**src/rtl/uart_rx_byte.sv**
```systemverilog
// 8N1 UART receiver: two-flop input synchroniser, mid-bit sampling FSM,
// registered byte output with one-cycle valid / framing-error strobes.
module uart_rx_byte #(
  parameter int CLKS_PER_BIT = 5208,
  parameter int CNT_W        = 16
) (
  input  logic       clk,
  input  logic       reset,
  input  logic       rx,
  output logic [7:0] data_out,
  output logic       data_valid,
  output logic       frame_error,
  output logic       busy
);

  localparam logic [CNT_W-1:0] HALF_LAST = CNT_W'(CLKS_PER_BIT / 2 - 1);
  localparam logic [CNT_W-1:0] BIT_LAST  = CNT_W'(CLKS_PER_BIT - 1);

  typedef enum logic [1:0] {IDLE, START, DATA, STOP} state_t;

  state_t           r_state, w_state_nxt;
  logic [CNT_W-1:0] r_cnt, w_cnt_nxt;
  logic [2:0]       r_bit_idx, w_bit_idx_nxt;
  logic [7:0]       r_shift, w_shift_nxt;
  logic [7:0]       r_data, w_data_nxt;
  logic             r_valid, w_valid_nxt;
  logic             r_ferr, w_ferr_nxt;
  logic             r_rx_meta, r_rx_s;

  // Synchroniser resets to the idle line level so reset release never looks like a start bit.
  always_ff @(posedge clk or posedge reset) begin
    if (reset) begin
      r_rx_meta <= 1'b1;
      r_rx_s    <= 1'b1;
    end else begin
      // NOTE: non-blocking assignments make both flops sample the pre-edge values,
      // giving a true two-stage chain instead of a single collapsed flop.
      r_rx_meta <= rx;
      r_rx_s    <= r_rx_meta;
    end
  end

  always_ff @(posedge clk or posedge reset) begin
    if (reset) begin
      r_state   <= IDLE;
      r_cnt     <= '0;
      r_bit_idx <= '0;
      r_shift   <= '0;
      r_data    <= '0;
      r_valid   <= 1'b0;
      r_ferr    <= 1'b0;
    end else begin
      r_state   <= w_state_nxt;
      r_cnt     <= w_cnt_nxt;
      r_bit_idx <= w_bit_idx_nxt;
      r_shift   <= w_shift_nxt;
      r_data    <= w_data_nxt;
      r_valid   <= w_valid_nxt;
      r_ferr    <= w_ferr_nxt;
    end
  end

  always_comb begin
    // NOTE: every output of this block gets a default first, so no path can
    // leave one unassigned and infer a latch.
    w_state_nxt   = r_state;
    w_cnt_nxt     = r_cnt + CNT_W'(1);
    w_bit_idx_nxt = r_bit_idx;
    w_shift_nxt   = r_shift;
    w_data_nxt    = r_data;
    w_valid_nxt   = 1'b0;
    w_ferr_nxt    = 1'b0;

    unique case (r_state)
      IDLE: begin
        w_cnt_nxt = '0;
        if (!r_rx_s) w_state_nxt = START;
      end
      START: begin
        // A line that is high again at mid-start was only a glitch.
        if (r_cnt == HALF_LAST) begin
          w_cnt_nxt     = '0;
          w_bit_idx_nxt = '0;
          w_state_nxt   = r_rx_s ? IDLE : DATA;
        end
      end
      DATA: begin
        if (r_cnt == BIT_LAST) begin
          w_cnt_nxt              = '0;
          w_shift_nxt[r_bit_idx] = r_rx_s;
          if (r_bit_idx == 3'd7) w_state_nxt = STOP;
          else                   w_bit_idx_nxt = r_bit_idx + 3'd1;
        end
      end
      STOP: begin
        // Leave at mid-stop so a following start bit is caught without an idle gap.
        if (r_cnt == BIT_LAST) begin
          w_cnt_nxt   = '0;
          w_state_nxt = IDLE;
          if (r_rx_s) begin
            w_data_nxt  = r_shift;
            w_valid_nxt = 1'b1;
          end else begin
            w_ferr_nxt  = 1'b1;
          end
        end
      end
      default: w_state_nxt = IDLE;
    endcase
  end

  assign data_out    = r_data;
  assign data_valid  = r_valid;
  assign frame_error = r_ferr;
  assign busy        = (r_state != IDLE);

endmodule
```
**config.mk**
```make
export PLATFORM = ihp-sg13g2
export DESIGN_NAME = uart_rx_byte
export DESIGN_NICKNAME = d
export VERILOG_FILES = /design/src/rtl/uart_rx_byte.sv
export SDC_FILE = /design/constraint.sdc
export NUM_CORES = 1
export LEC_CHECK = 0
export BUFFER_PORTS_ARGS = -buffer_cell sg13g2_buf_2
export CORE_UTILIZATION = 59
export CTS_CLUSTER_DIAMETER = 100
export CTS_CLUSTER_SIZE = 6
export DETAILED_ROUTE_END_ITERATION = 7
export PLACE_DENSITY = 0.86
export SETUP_SLACK_MARGIN = 0.02
export SLEW_MARGIN = 10
export SYNTH_ARGS = -nofsm -noshare
export SYNTH_HDL_FRONTEND = slang
export SYNTH_SLANG_ARGS = --single-unit
export TNS_END_PERCENT = 20
```
**constraint.sdc**
```tcl
create_clock -name clk -period 1.7 [get_ports clk]
set_input_delay 0.255 -clock clk [delete_from_list [all_inputs] [get_ports clk]]
set_output_delay 0.255 -clock clk [all_outputs]
set_load 0.02 [all_outputs]
```
Word-level counts from Yosys, hierarchy flattened
Cells that the tools add are included.

Input port bits: 3. Logic and storage cells: 57. Bits in registers: 41.

Equal/unequal tests: 12. Reduce and logical (&&, ||, !) cells: 9. Add/subtract/negate cells: 2. Mux-type cells: 23. $lt $le $gt $ge: 2.

Operators by type and width (number): $pmux W16 S3 (1); $mux W16 (2); $add A16 B1 Y16 const B (1); $eq A16 B12 Y1 const B (1); $eq A16 B13 Y1 const B (1); $mux W2 (6); $ne A2 B2 Y1 const B (6); $mux W3 (3); $bwmux W8 (1); $pmux W2 S4 (1); $mux W1 (7); $pmux W3 S2 (1); $reduce_and A5 Y1 (1); $eq A2 B2 Y1 const B (2); $lt A3 B4 Y1 const B (1); $reduce_and A4 Y1 (1); $reduce_bool A2 Y1 (2); $add A3 B1 Y3 const B (1); $demux W1 S3 (1); $eq A3 B3 Y1 const B (1); $ge A3 B1 Y1 const B (1); $reduce_and A3 Y1 (1); $eq A2 B1 Y1 const B (1); $logic_not A2 Y1 (1); other kinds (3) (3).

Longest topological paths before layout
Gate-level depths: netlist of run 1.

Word-level depth: 5. Gate-level depth with buffers: 5.

Worst setup path after synthesis of run 1
No wires, ideal clock.

Path type: register to register. Start: register r_cnt[4]. End: register r_data[0], in the netlist data_out[0]. Period minus slack after synthesis: 1.372 ns. Data arrival time: 1.250 ns. Setup slack: 0.328 ns. Cell stages (with the launch flop): 6. Path buffers: 1. Data required time: 1.578 ns. Cells stage by stage: dfrbpq_1 and3_1 buf_8 nand4_1 nor4_2 mux2_1.

Longest elaborated chain between the ends: 2.

Ends and longest elaborated chain: start, declared (RTL line 22) `logic [CNT_W-1:0] r_cnt, w_cnt_nxt;`; start signal, assigned (RTL line 54) `r_cnt <= w_cnt_nxt;`; $eq A16 B13 Y1 (RTL line 97) `if (r_cnt == BIT_LAST) begin`; $reduce_and A3 Y1 (no line); end signal, assigned (RTL line 57) `r_data <= w_data_nxt;`; end, declared (RTL line 25) `logic [7:0] r_data, w_data_nxt;`.

No other way between the ends. A chain may end at the register's enable or synchronous reset.

Final worst setup path of run 1
Start: register r_cnt[8]. End: register r_shift[3].

Longest elaborated chain between the ends: 2.

Ends and longest elaborated chain: $eq A16 B13 Y1 (RTL line 88) `if (r_cnt == BIT_LAST) begin`; $reduce_and A2 Y1 (no line); end signal, assigned (RTL line 56) `r_shift <= w_shift_nxt;`; end, declared (RTL line 24) `logic [7:0] r_shift, w_shift_nxt;`.

No other way between the ends.

==> results.py, run 1 <==
metrics = {
    "outcome": {
        "status": "completed",
    },
    "pwr": {
        "ir_drop_v": 0.00310,
        "power.density_nw_per_um2": 517,
        "p_int_w": 0.00167,
        "p_seq_share_pct": 72.0,
        "power_frac_comb_pct": 7.7,
        "power_leakage_nw": 143,
        "p_sw_w": 0.000359,
        "switching_share_pct": 17.7,
        "clockPowerShare_pct": 20.4,
    },
    "synthesis": {
        "ys_seq_elements": 41,
        "synth_top_area_cell": "dfrbpq_1",
        "yosys_warnings": 1,
        "synthDistinctLibCells": 28,
        "synth_area_leaders": "dfrbpq_1, mux2_1, nor4_1, nor3_1, nand4_1",
        "synth_cells": 188,
        "synth_area_per_cell_sq_um": 19.3,
        "synth.cell_area_sq_um": 3620,
        "synth_top_area_share_pct": 55.5,
        "syn-num-nets": 191,
        "ys_seq_area_share_pct": 55.5,
    },
    "global_routing": {
        "track_usage_pct": 6.57,
        "grt_pass1_wl_um": 9370,
        "overflow": 0,
        "grt_max_degree": 9,
        "antenna_found_initial": 0,
        "grt_pass1_vias": 1522,
    },
    "placement": {
        "gp_congestion": 0.445,
        "dp_hpwl_um": 4250,
        "dpl_cell_area_sq_um": 3760,
        "port_buffers": 13,
        "dp.cells": 207,
        "place_ws_ps": 229,
    },
    "layout": {
        "finalCoreUtilization_pct": 66.8,
        "drive_above_1_share_pct": 11.7,
        "fin_cells": 223,
        "synthToLayoutAreaGrowth_pct": 8.52,
        "num_antenna_cells": 0,
        "final_cell_area_sq_um": 3930,
        "fin_nets": 221,
    },
    "routing": {
        "ant_nets": 0,
        "wire_per_inst_um": 24.6,
        "first_pass_iters": 4,
        "metal2Wirelength_um": 2830,
        "drc": 0,
        "avgViaCountPerCell": 6.86,
        "drt_iter0_markers": 169,
        "via_count": 1530,
        "wl_metal4_um": 357,
        "dr_wl_metal3_um": 2300,
        "totalWireLength_um": 5490,
    },
    "worst_hold_path": {
        "min_path_cells": 2,
        "hold_path.class": "in2reg",
    },
    "floorplanning": {
        "ios": 14,
        "die_w_um": 113,
        "coreArea_sq_um": 5880,
        "dieHeight_um": 113,
        "die-area_sq_um": 12800,
        "tap_cells": 0,
        "initial_core_util_pct": 61.6,
        "rows": 20,
    },
    "clock_network": {
        "cts_resized": 0,
        "cts_hold_buf": 0,
        "clk_latency_ps": 220,
        "cts.reportedPaths.clkPinSlew_ps": 50,
        "htree_levels": 3,
        "clk_root_buffer_cell": "buf_4",
        "cts_tree": "done",
        "cts_post_setup_buffers_inserted": 0,
        "cts_buffers": 9,
        "cts_buffer_depth": 2,
        "clock-sinks": 41,
    },
    "critical_path": {
        "cp_max_fo": 8,
        "start_kind": "register",
        "reg2reg_depth": 4,
        "cp-end-kind": "register",
        "worst_ep_required_time_ps": 1810,
        "cp.arrival_ps": 1620,
        "worst-setup-path-type": "reg2reg",
    },
    "sta": {
        "slew-limit-headroom_pct": 85.5,
        "tightest_slew_ps": 364,
        "maxSlewViolCount": 0,
        "drv_fanout": 0,
        "finalSetupViolCount": 0,
        "fin_tns_setup_ps": 0,
        "rsz0062_at_grt": "false",
        "min_period_over_period_pct": 89.0,
        "hold_viol_final": 0,
        "timing.final.ws_setup_ps": 187,
        "max_freq_mhz": 661,
        "skew_ps": 5.82,
        "fin_crit_ps": 1510,
    },
    "flow_run": {
        "maxCapViolations": 0,
    },
}
## synth_stat cells, drive strengths merged
library cell,number
o21ai,5
nor2b,2
a21o,2
nand2,10
nor4,15
nor3,14
buf,8
and3,3
and4,3
and2,4
xor2,4
a21oi,10
dfrbpq,41
inv,11
nor2,5
mux2,17
xnor2,5
nand3b,1
a221oi,2
nand2b,2
nand3,11
a22oi,1
or3,1
or2,1
nand4,10
## final timing paths
path                       startpoint     endpoint  slack, ps
max                          r_cnt[8]   r_shift[3]        190
min                                rx    r_rx_meta        140
max reg2reg                  r_cnt[8]   r_shift[3]        190
min reg2reg                 r_rx_meta       r_rx_s        200
max in group asynchronous       reset  data_out[3]        880
min in group asynchronous       reset     r_cnt[6]        390
## critical path, stage by stage (launching register included)
cell and delay, ps:
dfrbpq_1 260, nor4_2 230, nand4_1 360, nor4_1 320
mux2_1 220
## area by class of cell
type                       instances  area [sq um]
inverter                          11          59.9
sequential                        41          2010
multi-input combinational        128          1470
clock buffer                       9           131
fill                             265          1950
clock inverter                     7          38.1
timing repair buffer              27           221
## logic make-up after synthesis
| group | count (synthesis) | synth area share [%] |
|---|---|---|
| simple gates | 82 | 22.9 |
| mux | 17 | 8.52 |
| compound gates | 20 | 5.56 |
| flops | 41 | 55.5 |
| buf+inv | 19 | 3.91 |
| xor+xnor | 9 | 3.61 |
## placed cells by master (no fill, tap or decap), types with 2 or more instances in the layout
cell type / netlist / layout
xor2_1: 4 / 4
dfrbpq_1: 41 / 41
xnor2_1: 5 / 5
mux2_1: 17 / 17
nand4_1: 10 / 10
and3_1: 3 / 3
and4_1: 3 / 3
nor4_2: 3 / 3
nand3_1: 11 / 11
o21ai_1: 5 / 5
nor2b_1: 2 / 2
a21o_1: 2 / 2
nor4_1: 12 / 12
buf_1: 6 / 13
nor2_1: 5 / 5
buf_2: 0 / 14
and2_1: 4 / 4
inv_1: 11 / 18
buf_4: 1 / 9
nand2_1: 10 / 10
a221oi_1: 2 / 2
a21oi_1: 10 / 10
nor3_1: 14 / 14
nand2b_1: 2 / 2
## metrics by stage
| step | total power [W] | hold WS, ps |
|---|---|---|
| finish | 0.00203 | 143 |
| detailed placement | 0.00163 | 187 |
| floorplan | 0.00160 | 184 |
| global placement | 0.00162 | 187 |
| global route | 0.00211 | 124 |
| CTS | 0.00204 | 131 |
## power groups by stage
| stage | Sequential [W] | Combinational [W] | Clock [W] |
|---|---|---|---|
| floorplan | 0.00146 | 0.000140 | 0 |
| global placement | 0.00147 | 0.000149 | 0 |
| detailed placement | 0.00147 | 0.000156 | 0 |
| CTS | 0.00146 | 0.000154 | 0.000429 |
| global route | 0.00147 | 0.000173 | 0.000466 |
| finish | 0.00146 | 0.000156 | 0.000413 |
## flip-flops by register name (all words and copies together), names as in the netlist
register and count:
r_cnt 16, data_out 8, r_shift 8, r_bit_idx 3, r_state 2, data_valid 1, frame_error 1, r_rx_meta 1
r_rx_s 1
## metal layers
layer	track usage [%]	vias to the layer above	part of all wire, %
Metal2	17.5	685	52
Metal3	9.74	64	42
Metal5	0	-	0
Metal4	0	0	6.5
Metal1	-	781	-
Power figures use the tool's default switching activity.
==> run 2: changes to the inputs <==
--- a/config.mk
+++ b/config.mk
@@ -11,7 +11,9 @@
 export CTS_CLUSTER_SIZE = 6
 export DETAILED_ROUTE_END_ITERATION = 7
 export PLACE_DENSITY = 0.86
+export REMOVE_ABC_BUFFERS = 1
 export SETUP_SLACK_MARGIN = 0.02
+export SKIP_LAST_GASP = 1
 export SLEW_MARGIN = 10
 export SYNTH_ARGS = -nofsm -noshare
 export SYNTH_HDL_FRONTEND = slang
==> run 2 against run 1 <==
Effect of this change:
- global-route usage down 0.090 points
- register-to-register slack is essentially flat
- clock-buffer cell count did not move
- hold slack lost 2.3 ps
- flip-flop and latch count unchanged
- via count increased by 0.20%
- first-iteration DRC count shrank 22%
- routed wire length rose by 1.9%
- critical path depth unchanged
- final area grew 0.37%
- non-clock buffer count grew 1
- largest power group unchanged
==> results.py, run 2 (same netlist as run 1, synthesis figures left out) <==
metrics = {
    "outcome": {
        "status": "completed",
    },
    "critical_path": {
        "cp.arrival_ps": 1610,
        "slowest_stage": "nand4_1",
        "cp_cell_sequence": "nor4_2 > nand4_1 > nor4_1 > mux2_1",
        "critical_path_buf_inv_count": 0,
        "cp_top_family": "simple AND/OR/NAND/NOR gates",
        "worst-setup-path-type": "reg2reg",
        "start_kind": "register",
        "cp_max_fo": 8,
        "cp-end-kind": "register",
        "max_stage_delay_ps": 360,
        "worst_ep_required_time_ps": 1810,
    },
    "clock_network": {
        "cts_hold_buf": 0,
        "cts_resized": 0,
        "htree_levels": 3,
        "clock-sinks": 41,
        "clk_root_buffer_cell": "buf_4",
        "cts_tree": "done",
        "cts.reportedPaths.clkPinSlew_ps": 40,
        "cts_buffer_depth": 2,
        "cts_buffers": 9,
        "cts_post_setup_buffers_inserted": 0,
        "clk_latency_ps": 220,
    },
    "layout": {
        "drive_above_1_share_pct": 12.1,
        "largest-register": "r_cnt",
        "layout_common_cells": "dfrbpq_1, inv_1, mux2_1",
        "final_cell_area_sq_um": 3940,
        "fillers": 276,
        "fin_cells": 224,
        "num_antenna_cells": 0,
        "largest_reg_flops": 16,
        "finalCoreUtilization_pct": 67.1,
        "fin_nets": 222,
        "synthToLayoutAreaGrowth_pct": 8.92,
        "final_common_cell": "dfrbpq_1",
    },
    "floorplanning": {
        "initial_core_util_pct": 61.6,
        "rows": 20,
        "coreArea_sq_um": 5880,
        "dieHeight_um": 113,
        "tap_cells": 0,
        "ios": 14,
        "die-area_sq_um": 12800,
        "die_w_um": 113,
    },
    "pwr": {
        "power.density_nw_per_um2": 516,
        "ir_drop_v": 0.00299,
        "power_leakage_nw": 141,
    },
    "routing": {
        "drc": 0,
        "via_count": 1533,
        "totalWireLength_um": 5590,
        "metal2Wirelength_um": 3170,
        "first_pass_iters": 4,
        "dr_wl_metal3_um": 2190,
        "drt_iter0_markers": 131,
        "ant_nets": 0,
        "avgViaCountPerCell": 6.84,
        "wl_metal4_um": 226,
        "wire_per_inst_um": 24.9,
    },
    "sta": {
        "finalSetupViolCount": 0,
        "tightest_slew_ps": 377,
        "slew-limit-headroom_pct": 85.0,
        "drv_fanout": 0,
        "skew_ps": 4.49,
        "maxSlewViolCount": 0,
        "min_period_over_period_pct": 88.3,
        "fin_crit_ps": 1500,
        "hold_viol_final": 0,
        "rsz0062_at_grt": "false",
        "fin_tns_setup_ps": 0,
        "max_freq_mhz": 666,
    },
    "placement": {
        "dp_hpwl_um": 4320,
        "gp_congestion": 0.453,
        "port_buffers": 13,
        "dpl_cell_area_sq_um": 3770,
        "dp.cells": 208,
    },
    "global_routing": {
        "antenna_found_initial": 0,
        "grt_pass1_vias": 1474,
        "grt_max_degree": 9,
        "overflow": 0,
        "track_usage_pct": 6.48,
        "grt_pass1_wl_um": 9070,
    },
    "flow_run": {
        "maxCapViolations": 0,
    },
    "worst_hold_path": {
        "hold_path.class": "in2reg",
    },
}
==> run 2: cell count changes in the layout (fill, tap and decap cells not counted), sizes merged <==
| cell | delta |
|---|---|
| buf | +1 |
==> run 2: worst paths after layout <==
kind / start / to / slack (ps) / depth (start not counted)
setup / recovery: r_cnt[8] / r_shift[3] / 200 / 4
min in group asynchronous: reset / r_cnt[3] / 340 / 2
hold / removal: rx / r_rx_meta / 140 / 2
setup reg to reg: r_cnt[8] / r_shift[3] / 200 / 4
hold reg to reg: r_rx_meta / r_rx_s / 210 / 0
max in group asynchronous: reset / data_out[0] / 900 / 4
==> run 2: where the power goes <==
part | internal, W | switching (W)
sequential | 0.00139 | 0.0000620
combinational | 0.0000719 | 0.0000869
clock | 0.000207 | 0.000215
total | 0.00167 | 0.000364
==> run 2: per-layer routing <==
layer   share of wire (%)  GRT usage, %  vias to the layer above
Metal1                  -             -                      784
Metal2                 57          18.0                      697
Metal3                 39          9.06                       52
Metal4                4.0             0                        0
Metal5                  0             0                        -
==> run 2: area by class of cell <==
cell class	count	area, sq um	area share, %
clock inverters	7	38.1	0.966
multi-input cells	128	1470	37.3
inverters	11	59.9	1.52
repair buffers	28	236	5.98
clock buffers	9	131	3.31
flip-flops and latches	41	2010	50.9
==> run 2: through the flow <==
stage               power [W]  hold WS, ps  setup slack, ps
floorplan             0.00158          184              338
global placement      0.00162          185              311
detailed placement    0.00163          198              231
CTS                   0.00204          132              230
global route          0.00212          114              113
finish                0.00204          141              199
==> run 2: worst register-to-register path, stage by stage, from the launching register on <==
cell and delay (ps):
dfrbpq_1 250, nor4_2 230, nand4_1 360, nor4_1 320
mux2_1 220
